[config.mk]
export PLATFORM = asap7
export DESIGN_NAME = dice_turn_sequencer
export DESIGN_NICKNAME = d
export VERILOG_FILES = /design/src/rtl/dice_pkg.sv /design/src/rtl/rise_detect.sv /design/src/rtl/dice_turn_sequencer.sv
export SDC_FILE = /design/constraint.sdc
export NUM_CORES = 1
export LEC_CHECK = 0
export BUFFER_PORTS_ARGS = -buffer_cell BUFx2_ASAP7_75t_R
export CORE_MARGIN = 1
export CORE_UTILIZATION = 40
export CORNER = WC
export DETAILED_ROUTE_END_ITERATION = 6
export PLACE_DENSITY = 0.71
export SYNTH_ARGS = -nofsm -noshare
export SYNTH_HDL_FRONTEND = slang
export SYNTH_SLANG_ARGS = --single-unit
export TNS_END_PERCENT = 20
[constraint.sdc]
# times in ps, capacitances in fF
create_clock -name clk -period 720 [get_ports clk]
set_input_delay 72 -clock clk [delete_from_list [all_inputs] [get_ports clk]]
set_output_delay 72 -clock clk [all_outputs]
set_load 3 [all_outputs]
[src/rtl/dice_pkg.sv]
// -----------------------------------------------------------------------------
// dice_pkg
// Shared constants and types for the DreiMann dice turn sequencer.
//   DIE_W      width of a die value
//   DIE_MIN    lowest legal die face
//   DIE_MAX    highest legal die face
//   DREI_FACE  face that makes the roller the Dreimann
//   seq_state_e turn FSM states
//   die_valid() true when a running die value shows a legal face
// -----------------------------------------------------------------------------
package dice_pkg;

    localparam int unsigned DIE_W = 3;

    localparam logic [DIE_W-1:0] DIE_MIN   = DIE_W'(1);
    localparam logic [DIE_W-1:0] DIE_MAX   = DIE_W'(6);
    localparam logic [DIE_W-1:0] DREI_FACE = DIE_W'(3);

    typedef enum logic [1:0] {
        StWait    = 2'd0,
        StCapture = 2'd1,
        StShow    = 2'd2,
        StAdvance = 2'd3
    } seq_state_e;

    // The free-running counters briefly pass through 0 and 7; those are not faces.
    function automatic logic die_valid(input logic [DIE_W-1:0] v);
        return (v >= DIE_MIN) && (v <= DIE_MAX);
    endfunction

endpackage

[src/rtl/rise_detect.sv]
// -----------------------------------------------------------------------------
// rise_detect
// Registers a level vector every cycle and flags bits that went 0 -> 1.
//   clk_i   clock
//   rst_ni  asynchronous active-low reset (history cleared to 0)
//   d_i     level inputs, already synchronised
//   rise_o  d_i & ~previous d_i
// -----------------------------------------------------------------------------
module rise_detect #(
    parameter int unsigned Width = 1
) (
    input  logic             clk_i,
    input  logic             rst_ni,
    input  logic [Width-1:0] d_i,
    output logic [Width-1:0] rise_o
);

    logic [Width-1:0] d_q;

    always_ff @(posedge clk_i or negedge rst_ni) begin
        if (!rst_ni) begin
            d_q <= '0;
        end else begin
            d_q <= d_i;
        end
    end

    assign rise_o = d_i & ~d_q;

endmodule

[src/rtl/dice_turn_sequencer.sv]
// -----------------------------------------------------------------------------
// dice_turn_sequencer
// Turn controller for the two-dice DreiMann game. Accepts a roll only from the
// active player, captures both running dice, holds the result for a display
// window, then passes the turn on (or keeps it on doubles). Tracks the
// current Dreimann holder.
//   clk             clock
//   rst_n           asynchronous active-low reset
//   roll_req        per-player roll buttons (synchronised levels)
//   running_a/b     free-running die values
//   dice_a/b        captured dice, held until the next capture
//   active_player   player whose turn it is
//   drei_mann       current Dreimann holder
//   drei_mann_valid a Dreimann has been assigned
//   pasch           last captured roll was doubles
//   result_valid    one-cycle pulse after a capture
//   busy            turn in progress (not waiting for a button)
// -----------------------------------------------------------------------------
module dice_turn_sequencer
    import dice_pkg::*;
#(
    parameter int unsigned NUM_PLAYERS = 3,
    parameter int unsigned PLAYER_W    = 2,
    parameter int unsigned SHOW_CYCLES = 4
) (
    input  logic                   clk,
    input  logic                   rst_n,
    input  logic [NUM_PLAYERS-1:0] roll_req,
    input  logic [DIE_W-1:0]       running_a,
    input  logic [DIE_W-1:0]       running_b,
    output logic [DIE_W-1:0]       dice_a,
    output logic [DIE_W-1:0]       dice_b,
    output logic [PLAYER_W-1:0]    active_player,
    output logic [PLAYER_W-1:0]    drei_mann,
    output logic                   drei_mann_valid,
    output logic                   pasch,
    output logic                   result_valid,
    output logic                   busy
);

    localparam int unsigned CntW = (SHOW_CYCLES > 1) ? $clog2(SHOW_CYCLES) : 1;
    localparam logic [CntW-1:0]     CntLoad    = CntW'(SHOW_CYCLES - 1);
    localparam logic [PLAYER_W-1:0] LastPlayer = PLAYER_W'(NUM_PLAYERS - 1);

    // -------------------------------------------------------------------------
    // Button edge detection
    // -------------------------------------------------------------------------
    logic [NUM_PLAYERS-1:0] rise;

    rise_detect #(
        .Width (NUM_PLAYERS)
    ) u_rise_detect (
        .clk_i  (clk),
        .rst_ni (rst_n),
        .d_i    (roll_req),
        .rise_o (rise)
    );

    // -------------------------------------------------------------------------
    // State
    // -------------------------------------------------------------------------
    seq_state_e          state_q, state_d;
    logic [CntW-1:0]     cnt_q, cnt_d;
    logic [DIE_W-1:0]    dice_a_q, dice_b_q;
    logic                pasch_q;
    logic                result_valid_q;
    logic [PLAYER_W-1:0] active_q;
    logic [PLAYER_W-1:0] drei_q;
    logic                drei_valid_q;

    logic dice_ok;
    logic has_drei;
    logic capture_en;
    logic advance_en;
    logic busy_int;

    assign dice_ok  = die_valid(running_a) && die_valid(running_b);
    assign has_drei = (running_a == DREI_FACE) || (running_b == DREI_FACE);

    // FSM state register
    always_ff @(posedge clk or negedge rst_n) begin
        if (!rst_n) begin
            state_q <= StWait;
            cnt_q   <= '0;
        end else begin
            state_q <= state_d;
            cnt_q   <= cnt_d;
        end
    end

    // FSM next-state logic
    always_comb begin
        state_d = state_q;
        cnt_d   = cnt_q;
        unique case (state_q)
            StWait: begin
                // Only the active player's fresh press counts.
                if (rise[active_q]) begin
                    state_d = StCapture;
                end
            end
            StCapture: begin
                // Counters showing 0 or 7 are re-sampled next cycle.
                if (dice_ok) begin
                    state_d = StShow;
                    cnt_d   = CntLoad;
                end
            end
            StShow: begin
                if (cnt_q == '0) begin
                    state_d = StAdvance;
                end else begin
                    cnt_d = cnt_q - CntW'(1);
                end
            end
            StAdvance: begin
                state_d = StWait;
            end
            default: begin
                state_d = StWait;
            end
        endcase
    end

    // FSM output decode
    always_comb begin
        capture_en = 1'b0;
        advance_en = 1'b0;
        busy_int   = 1'b1;
        unique case (state_q)
            StWait:    busy_int   = 1'b0;
            StCapture: capture_en = dice_ok;
            StShow:    capture_en = 1'b0;
            StAdvance: advance_en = 1'b1;
            default:   busy_int   = 1'b0;
        endcase
    end

    // -------------------------------------------------------------------------
    // Result and turn datapath
    // -------------------------------------------------------------------------
    always_ff @(posedge clk or negedge rst_n) begin
        if (!rst_n) begin
            dice_a_q       <= '0;
            dice_b_q       <= '0;
            pasch_q        <= 1'b0;
            result_valid_q <= 1'b0;
            active_q       <= '0;
            drei_q         <= '0;
            drei_valid_q   <= 1'b0;
        end else begin
            result_valid_q <= capture_en;
            if (capture_en) begin
                dice_a_q <= running_a;
                dice_b_q <= running_b;
                pasch_q  <= (running_a == running_b);
                if (has_drei) begin
                    drei_q       <= active_q;
                    drei_valid_q <= 1'b1;
                end
            end
            // Doubles keep the turn with the same player.
            if (advance_en && !pasch_q) begin
                if (active_q == LastPlayer) begin
                    active_q <= '0;
                end else begin
                    active_q <= active_q + PLAYER_W'(1);
                end
            end
        end
    end

    assign dice_a          = dice_a_q;
    assign dice_b          = dice_b_q;
    assign pasch           = pasch_q;
    assign result_valid    = result_valid_q;
    assign active_player   = active_q;
    assign drei_mann       = drei_q;
    assign drei_mann_valid = drei_valid_q;
    assign busy            = busy_int;

endmodule

[asap7_excerpts/config.mk]
# Excerpt of asap7/config.mk
# The design's config.mk overrides what is set with ?=.
export DONT_USE_CELLS          = *x1p*_ASAP7* *xp*_ASAP7*
export DONT_USE_CELLS          += SDF* ICG*
export MIN_ROUTING_LAYER       ?= M2
export MIN_CLK_ROUTING_LAYER   ?= M4
export MAX_ROUTING_LAYER       ?= M7
[asap7_excerpts/tech.lef]
# Excerpt of asap7/lef/asap7_tech_1x_201209.lef
LAYER M2
  TYPE ROUTING ;
  DIRECTION HORIZONTAL ;
  WIDTH 0.018 ;
  PITCH 0.045 0.036 ;
END M2
LAYER M3
  TYPE ROUTING ;
  DIRECTION VERTICAL ;
  PITCH 0.036 ;
  WIDTH 0.018 ;
END M3
LAYER M4
  TYPE ROUTING ;
  DIRECTION HORIZONTAL ;
  PITCH 0.048 ;
  WIDTH 0.024 ;
END M4
LAYER M5
  TYPE ROUTING ;
  DIRECTION VERTICAL ;
  PITCH 0.048 ;
  WIDTH 0.024 ;
END M5
LAYER M6
  TYPE ROUTING ;
  DIRECTION HORIZONTAL ;
  PITCH 0.064 ;
  WIDTH 0.032 ;
END M6
LAYER M7
  TYPE ROUTING ;
  DIRECTION VERTICAL ;
  PITCH 0.064 ;
  WIDTH 0.032 ;
  TYPE ROUTING ;
  DIRECTION VERTICAL ;
END M7
# Excerpt of asap7/lef/asap7sc7p5t_28_R_1x_220121a.lef
SITE asap7sc7p5t
  CLASS CORE ;
  SIZE 0.054 BY 0.270 ;
END asap7sc7p5t
[asap7_excerpts/setRC.tcl]
# Excerpt of asap7/setRC.tcl
# kohm/um and fF/um, for estimates until the routed wires are extracted.
set_layer_rc -layer M2 -resistance 4.62311E-02 -capacitance 1.84542E-01
set_layer_rc -layer M3 -resistance 3.63251E-02 -capacitance 1.53955E-01
set_layer_rc -layer M4 -resistance 2.03083E-02 -capacitance 1.89434E-01
set_layer_rc -layer M5 -resistance 1.93005E-02 -capacitance 1.71593E-01
set_layer_rc -layer M6 -resistance 1.18619E-02 -capacitance 1.76146E-01
set_layer_rc -layer M7 -resistance 1.25311E-02 -capacitance 1.47030E-01
set_wire_rc -signal -resistance 3.23151E-02 -capacitance 1.73323E-01
set_wire_rc -clock -resistance 5.13971E-02 -capacitance 1.44549E-01
[asap7_excerpts/cells.lib]
/* An excerpt, not the whole library; the values are those that the flow read. Cells: for some kinds
   of gate, the type with the most total area after synthesis of the first run. It also covers part
   of the worst setup path after synthesis of the first run. Delay tables are given for some arcs of
   that path, cut to the rows and columns near its slews and loads. Of an arc's conditions, only
   those that set its delay on the path are kept. All files have the units and conditions of the
   first. Other cells, attributes and tables are omitted. */
/* asap7/lib/NLDM/asap7sc7p5t_AO_RVT_SS_nldm_211120.lib.gz */
library (asap7sc7p5t_AO_RVT_SS_nldm_211120) {
  delay_model : table_lookup;
  capacitive_load_unit (1,ff);
  leakage_power_unit : "1pW";
  time_unit : "1ps";
  voltage_unit : "1V";
  input_threshold_pct_fall : 50;
  input_threshold_pct_rise : 50;
  nom_temperature : 100;
  nom_voltage : 0.63;
  output_threshold_pct_fall : 50;
  output_threshold_pct_rise : 50;
  slew_lower_threshold_pct_fall : 10;
  slew_lower_threshold_pct_rise : 10;
  slew_upper_threshold_pct_fall : 90;
  slew_upper_threshold_pct_rise : 90;
  operating_conditions (PVT_0P63V_100C) {
    process : 1;
    temperature : 100;
    voltage : 0.63;
  }
  lu_table_template (delay_template_7x7_x1) {
    variable_1 : input_net_transition;
    variable_2 : total_output_net_capacitance;
  }
  cell (AO32x1_ASAP7_75t_R) {
    area : 0.11664;
    pin (Y) {
      direction : output;
      function : "(A1 * A2 * A3) + (B1 * B2)";
      timing () {
        related_pin : "A2";
        timing_sense : positive_unate;
        timing_type : combinational;
        when : "(A1 * A3 * B1 * !B2)";
        cell_rise (delay_template_7x7_x1) {
          index_1 ("5, 10, 20");
          index_2 ("0.72, 1.44, 2.88");
          values ( \
            "32.6823, 38.5894, 48.8499", \
            "34.0297, 39.9348, 50.2149", \
            "36.5737, 42.472, 52.7516" \
          );
        }
      }
    }
    pin (A1) {
      direction : input;
      capacitance : 0.466978;
    }
    pin (A2) {
      direction : input;
      capacitance : 0.382854;
    }
    pin (A3) {
      direction : input;
      capacitance : 0.431154;
    }
    pin (B1) {
      direction : input;
      capacitance : 0.415392;
    }
    pin (B2) {
      direction : input;
      capacitance : 0.373094;
    }
  }
}
/* asap7/lib/NLDM/asap7sc7p5t_INVBUF_RVT_SS_nldm_220122.lib.gz */
library (asap7sc7p5t_INVBUF_RVT_SS_nldm_211120) {
  lu_table_template (delay_template_7x7_x1) {
    variable_1 : input_net_transition;
    variable_2 : total_output_net_capacitance;
  }
  cell (BUFx2_ASAP7_75t_R) {
    area : 0.0729;
    pin (Y) {
      direction : output;
      function : "A";
      timing () {
        related_pin : "A";
        timing_sense : positive_unate;
        timing_type : combinational;
        cell_rise (delay_template_7x7_x1) {
          index_1 ("10, 20, 40");
          index_2 ("1.44, 2.88, 5.76");
          values ( \
            "26.3042, 31.6256, 41.1868", \
            "29.897, 35.1704, 44.8399", \
            "36.702, 41.9959, 51.6744" \
          );
        }
      }
    }
    pin (A) {
      direction : input;
      capacitance : 0.5065;
    }
  }
  cell (INVx1_ASAP7_75t_R) {
    area : 0.04374;
    leakage_power () {
      value : 707.158;
    }
    pin (Y) {
      direction : output;
      function : "!A";
      timing () {
        related_pin : "A";
        timing_sense : negative_unate;
        timing_type : combinational;
        cell_rise (delay_template_7x7_x1) {
          index_1 ("20, 40, 80, 160");
          index_2 ("1.44, 2.88, 5.76");
          values ( \
            "20.0288, 29.3156, 47.7034", \
            "26.8262, 36.9058, 55.3468", \
            "36.0015, 49.924, 70.5385", \
            "47.861, 67.3146, 96.2208" \
          );
        }
      }
    }
    pin (A) {
      direction : input;
      capacitance : 0.578766;
    }
  }
}
/* asap7/lib/NLDM/asap7sc7p5t_SEQ_RVT_SS_nldm_220123.lib */
library (asap7sc7p5t_SEQ_RVT_SS_nldm_220123) {
  lu_table_template (delay_template_7x7) {
    variable_1 : input_net_transition;
    variable_2 : total_output_net_capacitance;
  }
  cell (DFFASRHQNx1_ASAP7_75t_R) {
    area : 0.37908;
    leakage_power () {
      value : 4004.39;
    }
    pin (QN) {
      direction : output;
      function : "IQN";
      timing () {
        related_pin : "CLK";
        timing_sense : non_unate;
        timing_type : rising_edge;
        cell_fall (delay_template_7x7) {
          index_1 ("5, 10, 20");
          index_2 ("1.44, 2.88, 5.76");
          values ( \
            "89.6984, 103.894, 124.444", \
            "91.5516, 105.75, 126.286", \
            "95.2297, 109.433, 129.978" \
          );
        }
      }
    }
    pin (CLK) {
      direction : input;
      capacitance : 0.433982;
    }
    pin (D) {
      direction : input;
      capacitance : 0.527811;
    }
    pin (RESETN) {
      direction : input;
      capacitance : 0.704025;
    }
    pin (SETN) {
      direction : input;
      capacitance : 1.02641;
    }
    ff (IQN,IQNN) {
      clear : "!SETN";
      clocked_on : "CLK";
      next_state : "!D";
      preset : "!RESETN";
    }
  }
}
/* asap7/lib/NLDM/asap7sc7p5t_SIMPLE_RVT_SS_nldm_211120.lib.gz */
library (asap7sc7p5t_SIMPLE_RVT_SS_nldm_211120) {
  lu_table_template (delay_template_7x7_x1) {
    variable_1 : input_net_transition;
    variable_2 : total_output_net_capacitance;
  }
  cell (OR4x1_ASAP7_75t_R) {
    area : 0.10206;
    leakage_power () {
      value : 1032.95;
    }
    pin (Y) {
      direction : output;
      function : "(A) + (B) + (C) + (D)";
      timing () {
        related_pin : "C";
        timing_sense : positive_unate;
        timing_type : combinational;
        cell_rise (delay_template_7x7_x1) {
          index_1 ("20, 40");
          index_2 ("0.72, 1.44");
          values ( \
            "26.156, 31.103", \
            "32.4213, 37.3845" \
          );
        }
      }
    }
    pin (A) {
      direction : input;
      capacitance : 0.553988;
    }
    pin (B) {
      direction : input;
      capacitance : 0.50988;
    }
    pin (C) {
      direction : input;
      capacitance : 0.505853;
    }
    pin (D) {
      direction : input;
      capacitance : 0.524946;
    }
  }
}
# After elaboration in Yosys (flattened, before gate mapping)
# Index checks and enable logic that the tools add are counted.
[classes]
n_addsub = 2
n_lt_le_gt_ge = 5
n_eq_ne = 11
mux = 13
n_bitwise = 2
reduce_logical = 12
[ops]
columns = ["op", "n"]
rows = [
  ["$mux 2", 6],
  ["$ne 2x2->1 const B", 4],
  ["$pmux 2 s4", 1],
  ["$eq 2x2->1 const B", 3],
  ["$eq 3x2->1 const B", 2],
  ["$ge 3x1->1 const B", 2],
  ["$le 3x3->1 const B", 2],
  ["$reduce_and 3->1", 2],
  ["$logic_and 1x1->1", 4],
  ["$logic_not 2->1", 2],
  ["$mux 1", 4],
  ["$pmux 2 s2", 1],
  ["$and 3x3->3", 1],
  ["$eq 3x3->1", 1],
  ["$lt 2x3->1 const B", 1],
  ["$not 3->3", 1],
  ["$add 2x1->2 const B", 1],
  ["$bmux 1 s2", 1],
  ["$eq 2x1->1 const B", 1],
  ["$reduce_and 2->1", 1],
  ["$reduce_bool 2->1", 1],
  ["$sub 2x1->2 const B", 1],
  ["$logic_not 1->1", 1],
  ["$logic_or 1x1->1", 1],
]
[totals]
regBits = 20
inputBits = 11
output_inout_bits = 14

# Longest topological paths before layout
# Gate-level depths: netlist of the first run.
[depth]
depth_word = 6
mapped_depth = 6

# Modules after synthesis
# Synthesis of the first run repeated with hierarchy kept, for this count alone.
[hier_totals]
hier_cells = 110
area_unflattened_um2 = 15.586
[by_module_without_submodules]
columns = ["module", "instances", "cells_each", "area_per_inst_um2", "seq_area_each_um2"]
rows = [
  ["dice_turn_sequencer", 1, 103, 13.968, 6.444],
  ["rise_detect", 1, 7, 1.618, 1.137],
]

# Worst setup path after synthesis of the first run
# Ideal clock, no wire load.
[synth_path]
kind = "reg2reg"
from = "reg active_q[0] (netlist: active_player[0])"
to = "reg state_q[0]"
setup_ps = 33.3
arrival_time_ps = 303.6
setup_slack_ps = 383.1
stages_incl_launch_ff = 6
path_cell_list = "DFFASRHQNx1 -> INVx1 -> AND4x1 -> OR4x1 -> AO32x1 -> BUFx2"
[synth_between]
elab_chain_len = 4
[synth_lines]
columns = ["element", "line_no", "rtl"]
rows = [
  ["from (decl)", "dice_turn_sequencer.sv:67", "logic [PLAYER_W-1:0] active_q;"],
  ["from (signal assigned)", "dice_turn_sequencer.sv:167", "active_q <= active_q + PLAYER_W'(1);"],
  ["$bmux 1 s2", "dice_turn_sequencer.sv:98", "if (rise[active_q]) begin"],
  ["$mux 1 (not written as such)", "dice_turn_sequencer.sv:98", ""],
  ["$ne 2x2->1 (no line)", "-", ""],
  ["$reduce_and 3->1 (no line)", "-", ""],
  ["to (signal assigned)", "dice_turn_sequencer.sv:83", "state_q <= StWait;"],
  ["to (signal assigned)", "dice_turn_sequencer.sv:86", "state_q <= state_d;"],
  ["to (decl)", "dice_turn_sequencer.sv:62", "seq_state_e state_q, state_d;"],
]
# No other way between the ends. The select of a mux whose other input is x is not followed.
# A chain may end at the register's enable or synchronous reset.

# Worst setup path after layout of the first run
[layout_path]
from = "reg state_q[0]"
to = "reg dice_b_q[2] (netlist: dice_b[2])"
[layout_between]
elab_chain_len = 2
[layout_lines]
columns = ["element", "line_no", "rtl"]
rows = [
  ["$eq 2x1->1", "dice_turn_sequencer.sv:130", "unique case (state_q)"],
  ["$mux 1", "dice_turn_sequencer.sv:130", ""],
  ["to (signal assigned)", "dice_turn_sequencer.sv:155", "dice_b_q <= running_b;"],
  ["to (decl)", "dice_turn_sequencer.sv:64", "logic [DIE_W-1:0] dice_a_q, dice_b_q;"],
]
# No other way between the ends.

# The excerpt's cells in the synthesized netlist of the first run
[synth_cells_by_type]
columns = ["cell", "n", "area_um2"]
rows = [
  ["DFFASRHQNx1", 20, 7.582],
  ["OR4x1", 10, 1.021],
  ["INVx1", 22, 0.962],
  ["BUFx2", 2, 0.146],
  ["AO32x1", 1, 0.117],
  ["other types (21)", 52, 5.672],
  ["all cells", 107, 15.499],
]

# Cell delays on the worst setup path before layout of the first run
# Ideal clock, no wire load.
[synth_launch]
kind = "reg2reg"
launch_clk_at_ps = 0.0
[synth_path_arcs]
columns = ["cell", "arc", "edges", "input_slew_ps", "fanout", "output_load_fF", "cell_delay_ps"]
rows = [
  ["DFFASRHQNx1", "CLK->QN", "rise->fall", 0.0, 6, 3.62, 107.3],
  ["INVx1", "A->Y", "fall->rise", 67.0, 3, 4.57, 57.4],
  ["AND4x1", "A->Y", "rise->rise", 77.8, 1, 0.50, 55.5],
  ["OR4x1", "C->Y", "rise->rise", 21.4, 1, 0.38, 24.3],
  ["AO32x1", "A2->Y", "rise->rise", 12.7, 1, 0.51, 33.0],
  ["BUFx2", "A->Y", "rise->rise", 18.7, 1, 0.53, 26.1],
]
[synth_capture]
arrival_time_ps = 303.6
required_ps = 686.7
setup_slack_ps = 383.1

==> results of run 1 <==
-- layer usage --
metal  global-route usage  share of wire  wire length (um)  vias to the layer above
M7                      0              0                 0                        -
M4                 0.0154          0.073                20                       23
M6                      0              0                 0                        0
M1                      -              -                 -                      437
M5                 0.0348          0.073                20                        0
M3                  0.109           0.52               143                       65
M2                  0.102           0.32                88                      602
-- cells by family after synthesis --
family / count (synthesis) / share of synthesized area
other: 1 / 0.00282
buffers and inverters: 26 / 0.0978
AOI/OAI and AO/OA: 21 / 0.150
and+or+nand+nor: 36 / 0.230
xor gates and xnor gates: 3 / 0.0310
DFF: 20 / 0.489
-- area by class of cell --
| class | instances | area, sq um |
|---|---|---|
| Clock buffer | 4 | 0.394 |
| Fill cell | 207 | 17.1 |
| Inverter | 22 | 0.962 |
| Multi-Input combinational cell | 60 | 6.36 |
| Sequential cell | 20 | 7.58 |
| Tap cell | 44 | 1.28 |
| Tie cell | 20 | 0.875 |
| Timing Repair Buffer | 27 | 1.97 |
-- worst max-delay path, stage by stage, from the launching register on --
cell and delay (ps):
DFFASRHQNx1 138, INVx1 43, AND2x2 42, AND3x2 70, OA21x2 46
-- sequential cells by signal, summed over array words and instances, names as in the netlist --
register,count
state_q,2
dice_a,3
active_player,2
pasch,1
dice_b,3
drei_mann,2
result_valid,1
drei_mann_valid,1
cnt_q,2
u_rise_detect.d_q,3
-- timing repair --
action                                  4_1_cts  5_1_grt
endpoints found under the setup margin        0        0
hold buffers                                  3        0
hold endpoints to repair                      3        0
-- power by group --
group | internal, mW | total [mW] | switching, mW | leakage [nW]
combinational | 0.0251 | 0.0540 | 0.0288 | 104
clock | 0.00700 | 0.0144 | 0.00744 | 6.13
sequential | 0.0396 | 0.0488 | 0.00915 | 49.8
total | 0.0717 | 0.117 | 0.0454 | 160
-- how the worst max path moves through the flow --
stage,start,end,cells past startpoint
after floorplan,active_player[0],state_q[0],5
after global placement,state_q[0],dice_b[1],4
after detailed placement,state_q[0],dice_b[2],4
after CTS,state_q[0],dice_b[2],4
after global routing,state_q[0],dice_b[2],4
final,state_q[0],dice_b[2],4
-- layout by cell type (no fill, tap or decap) --
master,synthesis,routed
OA33x2,1,1
AND3x1,4,4
XNOR2x2,3,3
OR4x1,10,10
OA21x2,5,5
NOR2x1,1,1
OR2x2,1,1
BUFx2,2,30
AO32x1,1,1
AND2x4,1,1
TIEHIx1,1,20
AND5x1,2,2
AOI21x1,6,6
AND2x2,3,3
AO33x2,1,1
BUFx8,0,1
OAI21x1,3,3
AO21x1,4,4
DFFASRHQNx1,20,20
AND3x2,1,1
NAND2x1,5,5
OR3x1,3,3
AND4x1,4,4
NAND3x1,1,1
INVx1,22,22
-- metrics by stage --
step,cell area (sq um),instances
4_1_cts,19.4,197
3_5_place_dp,18.8,190
6_report,19.4,197
2_1_floorplan,16.3,126
5_1_grt,19.4,197
3_3_place_gp,18.8,190
==> metrics.cfg, run 1 <==
[clocking]
cts-root-buf = BUFx2
postCtsSetupRepairBufs = 0
ctsResizeCount = 0
htree_levels = 1
cts-buffers-inserted = 3
cts_max_path_buffers = 2
clock_latency_ps = 67
clk_pin_slew_ps = 50
tritoncts = done
cts.sinks = 20

[sta]
hold_viol_final = 0
slew_headroom = 0.578
min_period_ps = 366
skew_ps = 5.67
finalSetupViolCount = 0
period_share = 0.508
timing_worst_slew_pin_value_ps = 135
worst_hold_slack_ps = 13.7
setup-tns-final_ps = 0
drv_slew = 0
fin_ws_ps = 354
fmaxAchievable_ghz = 2.73
rsz0062_at_grt = false

[run_status]
status = complete, no violations

[synthesis]
syn_area_sq_um = 15.5
yosysWarnings = 1
synthTopCellsByCount = INVx1, DFFASRHQNx1, OR4x1
synth_top_area_frac = 0.489
async_flop_share = 1.00
ys_ff_latch = 20
yosysMostFrequentCell = INVx1
yosys_most_used_dff = DFFASRHQNx1
syn-instance-count = 107
avgSynthCellArea_sq_um = 0.145
synth_area_leaders = DFFASRHQNx1, OR4x1, INVx1
ys_seq_area_frac = 0.489
yosysTopAreaCell = DFFASRHQNx1
synth_cell_types = 26

[floorplanning]
die_w_um = 8.22
die_area_sq_um = 67.6
io_pins = 25
start_util = 0.424
die_h_um = 8.22
core_area_sq_um = 36.6
row_count = 22

[worst_setup_path]
setup.worst_path.start_class = register
regToRegSetupSlack_ps = 354
r2r.worst_path.cells = 4
critPathMaxFanout = 10
cp.required_ps = 762
rr_startpoint = state_q[0]
cp-end-kind = register
critical_path_arrival_ps = 408
path_class = reg -> reg
r2r-end = dice_b[2]

[finish]
area_growth_pct = 25.3
antenna_cells = 0
layout-drive-gt1-share = 0.307
utilization = 0.531
num-nets-final = 165

[pwr]
power_mw = 0.117
power.leakage_nw = 160
vdd_drop_max_mv = 1.64
power_density_mw_per_mm2 = 6040

[drt]
firstDrtPassIters = 3
post-route-drc-count = 0
drtIter0Drc = 40
routed_via_density = 5.72
drt-total-wl_um = 273
avgRoutedWirePerCell_um = 1.39
antenna_left = 0
vias = 1127

[grt]
grt_max_degree = 21
track_usage = 0.0531
grt_pass1_vias = 1096
overflow = 0
grt_pass1_wl_um = 456

[placed_design]
port_buffers = 24
hpwl_um = 219
globalplace.congestion = 0.467
place_ws_ps = 361

[run]
max_cap_violations = 0

[worst_hold_path]
hold_class = in -> async

Note: power is estimated with default switching activity, not from simulation.
==> run 2, diff against run 1 <==
- PLACE_DENSITY: 0.71 -> 0.73
- clock period: 720 -> 300 ps (I/O delays scaled with it)
==> metrics.cfg, run 2 (synthesis gave the netlist of run 1 again) <==
[sta]
rsz0062_at_grt = true
finalSetupViolCount = 5  ; +5
setup-tns-final_ps = -10.6  ; -10.6 ps
fin_ws_ps = -4.13  ; -358 ps
skew_ps = 6.86  ; +1.18 ps
hold_viol_final = 0  ; unchanged
slew_headroom = 0.582  ; +0.00340
min_period_ps = 304  ; -61.6 ps
period_share = 1.01  ; +0.506
timing_worst_slew_pin_value_ps = 134  ; -1.09 ps
drv_slew = 0  ; unchanged
worst_hold_slack_ps = 8.02  ; -5.70 ps
fmaxAchievable_ghz = 3.29  ; +20%

[finish]
layout-drive-gt1-share = 0.420  ; +0.113
mostFrequentLayoutCell = BUFx2
mostFrequentLayoutCells = BUFx2, DFFASRHQNx1, TIEHIx1
area_growth_pct = 39.9
nFillCells = 189  ; -8.7%
antenna_cells = 0  ; unchanged
num-nets-final = 188  ; +14%
final-seq-area_sq_um = 7.58  ; unchanged
multiInputGateArea_sq_um = 6.78  ; +6.7%
fin_area_sq_um = 21.7  ; +12%

[worst_setup_path]
path_class = reg -> reg
cp-end-kind = register
cp_slowest_stage_delay_ps = 104  ; -34 ps
rr_startpoint = state_q[0]
setup.worst_path.start_class = register
crit_chain = BUFx3, INVx4, NAND2x2, OR4x1, NAND2x1
critical_path_arrival_ps = 347  ; -61 ps
critPathMaxFanout = 5  ; -5
r2r-end = drei_mann_valid
regToRegSetupSlack_ps = -4  ; -358 ps
cp.required_ps = 343  ; -419 ps
cpMaxStageDelayCell = DFFASRHQNx1
r2r.worst_path.cells = 5  ; +1

[floorplanning]
core_area_sq_um = 36.6  ; unchanged
die_w_um = 8.22  ; unchanged
io_pins = 25  ; unchanged
die_area_sq_um = 67.6  ; unchanged
start_util = 0.424  ; unchanged
row_count = 22  ; unchanged
die_h_um = 8.22  ; unchanged

[clocking]
tritoncts = done
htree_levels = 1  ; unchanged
cts-buffers-inserted = 3  ; unchanged
cts.sinks = 20  ; unchanged
clk_pin_slew_ps = 51  ; about the same
cts_max_path_buffers = 2  ; unchanged
cts-root-buf = BUFx2
clock_latency_ps = 69  ; +2 ps

[drt]
highest_layer = M5
post-route-drc-count = 0  ; unchanged
firstDrtPassIters = 2  ; -1
vias = 1246  ; +11%
wl_m4_um = 21  ; +5.0%
avgRoutedWirePerCell_um = 1.40  ; +1.0%
drt-total-wl_um = 308  ; +13%
drtIter0Drc = 30  ; -25%
routed_via_density = 5.66  ; -1.0%
dr_wl_m3_um = 157  ; +9.8%
wl_m2_um = 107  ; +22%
antenna_left = 0  ; unchanged

[grt]
grt_pass1_wl_um = 518  ; +14%
grt_max_degree = 21  ; unchanged
overflow = 0  ; unchanged
grt_pass1_vias = 1243  ; +13%
track_usage = 0.0608  ; +0.00769

[placed_design]
port_buffers = 24  ; unchanged
place_ws_ps = -0.946  ; -362 ps
globalplace.congestion = 0.477  ; +2.2%
placed_area_sq_um = 20.0  ; +6.3%
hpwl_um = 231  ; +5.8%

[pwr]
vdd_drop_max_mv = 3.91  ; +140%
power.leakage_nw = 199  ; +24%
power_mw = 0.314  ; +170%
power_density_mw_per_mm2 = 14500  ; +140%

[worst_hold_path]
hold_class = in -> reg
min_to = u_rise_detect.d_q[0]
hold_start = roll_req[0]
hold_depth = 3

[run]
max_cap_violations = 0  ; unchanged

[run_status]
status = complete, but fails checks
violations = setup timing

## run 2: cell count changes in the layout (fill, tap and decap cells not counted), sizes merged
cell  previous run  this run
BUF             31        53
AND3             5         6
## run 2: layout make-up
class | instances | share of cell area
Tie cell | 20 | 0.0403
Timing Repair Buffer | 49 | 0.172
Tap cell | 44 | 0.0592
Clock buffer | 4 | 0.0182
Inverter | 22 | 0.0477
Multi-Input combinational cell | 61 | 0.313
Sequential cell | 20 | 0.350
## run 2: through the flow
stage	std cells	utilization
6_report	220	0.593
5_1_grt	220	0.593
4_1_cts	220	0.591
3_5_place_dp	203	0.547
3_3_place_gp	203	0.547
2_1_floorplan	126	-
## run 2: how the worst max path moves through the flow
| stage | start | to | slack, ps | depth (start not counted) |
|---|---|---|---|---|
| 2_1_floorplan | active_player[0] | state_q[0] | -16 | 5 |
| 3_3_place_gp | state_q[0] | active_player[0] | 4 | 4 |
| 3_5_place_dp | state_q[0] | active_player[0] | -0.9 | 4 |
| 4_1_cts | state_q[0] | drei_mann_valid | -6 | 5 |
| 5_1_grt | state_q[0] | drei_mann_valid | -13 | 5 |
| 6_report | state_q[0] | drei_mann_valid | -4 | 5 |
## run 2: critical path: cells and delay by family, from the launching register on
kind / cells / cell delay (ps)
simple gates: 3 / 118
flops: 1 / 104
buf+inv: 2 / 54
## run 2: what timing repair did
action                                  CTS  global route
hold endpoints to repair                 23             0
setup buffers                             4             0
gates resized for setup                   6             2
endpoints found under the setup margin    8            17
pin swaps                                 1             3
cloned                                    1             0
hold buffers                              8             0
## run 2: per-layer routing
metal / GRT usage / vias to the layer above
M1: - / 485
M2: 0.124 / 671
M3: 0.124 / 66
M4: 0.0129 / 24
M5: 0.0374 / 0
M6: 0 / 0
M7: 0 / -
## run 2: report_power, final
part	leakage, nW	internal, mW	switching (mW)
Clock	6.13	0.0168	0.0188
Sequential	49.8	0.0950	0.0175
Combinational	143	0.0814	0.0843
Total	199	0.193	0.121
==> run 3, diff against run 2 <==
- CELL_PAD_IN_SITES_DETAIL_PLACEMENT: default -> 2
- CELL_PAD_IN_SITES_GLOBAL_PLACEMENT: default -> 2
- CORE_UTILIZATION: 40 -> 32
- PLACE_DENSITY: 0.73 -> 0.84
==> metrics.cfg, run 3 (synthesis gave the netlist of run 1 again) <==
[run_status]
status = complete, but fails checks
violations = setup timing

[placed_design]
hpwl_um = 279  ; +21%
place_ws_ps = -4.93  ; -3.99 ps
port_buffers = 24  ; unchanged
globalplace.congestion = 0.483  ; +1.3%
dp.cells = 207  ; +2.0%

[worst_setup_path]
critPathMaxFanout = 3  ; -2
crit_chain = BUFx3, BUFx3, OR4x1, AND2x2, AOI21x1
path_class = reg -> reg
cp-end-kind = register
cpMaxStageDelayCell = DFFASRHQNx1
path_delay_family = flip-flops
cp_slowest_stage_delay_ps = 108  ; +4 ps
critical_path.startpoint = state_q[0]
critical_path_arrival_ps = 360  ; +13 ps
critPathBufInv = 2  ; unchanged
cp.required_ps = 349  ; +6 ps
critPathMostFrequentCell = BUFx3
setup.worst_path.start_class = register
rr_startpoint = state_q[0]

[clocking]
cts-root-buf = BUFx2
htree_levels = 1  ; unchanged
cts.sinks = 20  ; unchanged
clk_pin_slew_ps = 54  ; +3 ps
cts-buffers-inserted = 3  ; unchanged
tritoncts = done
cts_max_path_buffers = 2  ; unchanged
clock_latency_ps = 70  ; about the same

[sta]
hold_viol_final = 0  ; unchanged
rsz0062_at_grt = true
min_period_ps = 311  ; +7.22 ps
skew_ps = 5.95  ; -0.906 ps
finalSetupViolCount = 13  ; +8
period_share = 1.04  ; +0.0241
fin_ws_ps = -11.4  ; -7.22 ps
slew_headroom = 0.561  ; -0.0208
fmaxAchievable_ghz = 3.21  ; -2.3%
timing_worst_slew_pin_value_ps = 141  ; +6.65 ps
drv_slew = 0  ; unchanged

[drt]
drtIter0Drc = 4  ; -87%
avgRoutedWirePerCell_um = 1.72  ; +23%
antenna_left = 0  ; unchanged
drt-total-wl_um = 391  ; +27%
firstDrtPassIters = 2  ; unchanged
routed_via_density = 5.69  ; +0.42%
post-route-drc-count = 0  ; unchanged
vias = 1291  ; +3.6%

[finish]
utilization = 0.475  ; -0.118
area_growth_pct = 43.0
mostFrequentLayoutCells = BUFx2, DFFASRHQNx1, TIEHIx1
nFillCells = 319  ; +69%
antenna_cells = 0  ; unchanged
layout-drive-gt1-share = 0.429  ; +0.00892
mostFrequentLayoutCell = BUFx2
num-nets-final = 189  ; +0.53%
layoutNonFillerInstCount = 227  ; +3.2%

[grt]
grt_pass1_vias = 1352  ; +8.8%
grt_pass1_wl_um = 637  ; +23%
track_usage = 0.0649  ; +0.00407
grt_max_degree = 21  ; unchanged
overflow = 0  ; unchanged

[floorplanning]
die_w_um = 8.96  ; +8.9%
die_area_sq_um = 80.3  ; +19%
io_pins = 25  ; unchanged
start_util = 0.332  ; -0.0917
row_count = 25  ; +14%
core_area_sq_um = 46.7  ; +28%
die_h_um = 8.96  ; +8.9%

[worst_hold_path]
hold_class = in -> reg
hold_start = roll_req[0]

[pwr]
clockPowerShare = 0.111  ; -0.002
internal-power_mw = 0.200  ; +3.6%
netSwitchingPower_mw = 0.126  ; +4.5%
power.leakage_nw = 208  ; +4.6%
p_seq_frac = 0.348  ; -0.010
vdd_drop_max_mv = 2.03  ; -48%
pwr-share-comb = 0.541  ; +0.013
swShare = 0.386  ; +0.00206
power_density_mw_per_mm2 = 14700  ; +1.7%

[run]
max_cap_violations = 0  ; unchanged

-- run 3: worst paths after layout --
check	cells after the start	endpoint	slack, ps
min reg2reg	1	drei_mann_valid	81
max in group asynchronous	3	drei_mann_valid	245
min	3	u_rise_detect.d_q[0]	7
min in group asynchronous	3	dice_b[1]	14
max reg2reg	5	active_player[0]	-11
max	5	active_player[0]	-11
-- run 3: worst min-delay path: stages --
cell and delay (ps):
BUFx2 24, BUFx2 28, BUFx2 27
-- run 3: layout make-up --
cell class	instances	area, sq um	area share
clock buffer	4	0.394	0.0178
inverter	22	1.05	0.0474
multi-input combinational	61	6.78	0.306
sequential	20	7.58	0.342
tap	50	1.46	0.0658
tie	20	0.875	0.0395
timing repair buffer	50	4.02	0.182
-- run 3: power groups by stage --
stage	clock (mW)	combinational, mW	sequential, mW
finish	0.0364	0.177	0.113
detailed placement	0	0.151	0.117
CTS	0.0375	0.172	0.113
floorplan	0	0.112	0.114
global placement	0	0.148	0.115
global route	0.0390	0.185	0.115
-- run 3: timing repair --
action | 4_1_cts | 5_1_grt
pin swaps | 2 | 7
gates resized for setup | 9 | 3
setup buffers | 5 | 1
setup endpoints to repair | 10 | 19
hold endpoints to repair | 23 | 1
hold buffers | 8 | 1
gates cloned | 1 | 0
-- run 3: per-stage QoR --
step	setup TNS (ps)	total power [mW]	hold WS, ps	area (sq um)
after global routing	-187	0.339	2.03	22.2
after detailed placement	-4.98	0.268	39.1	20.1
after floorplan	-38.8	0.226	1.75	16.6
final	-47.5	0.326	7.04	22.2
after global placement	0	0.263	38.8	20.1
after CTS	-28.4	0.323	1.96	21.9
-- run 3: per-layer routing --
metal / part of all wire / routed length, um / up-vias / global-route usage
M4: 0.049 / 19 / 25 / 0.0110
M5: 0.056 / 22 / 0 / 0.0352
M7: 0 / 0 / - / 0
M2: 0.35 / 136 / 721 / 0.122
M6: 0 / 0 / 0 / 0
M1: - / - / 487 / -
M3: 0.54 / 212 / 58 / 0.146
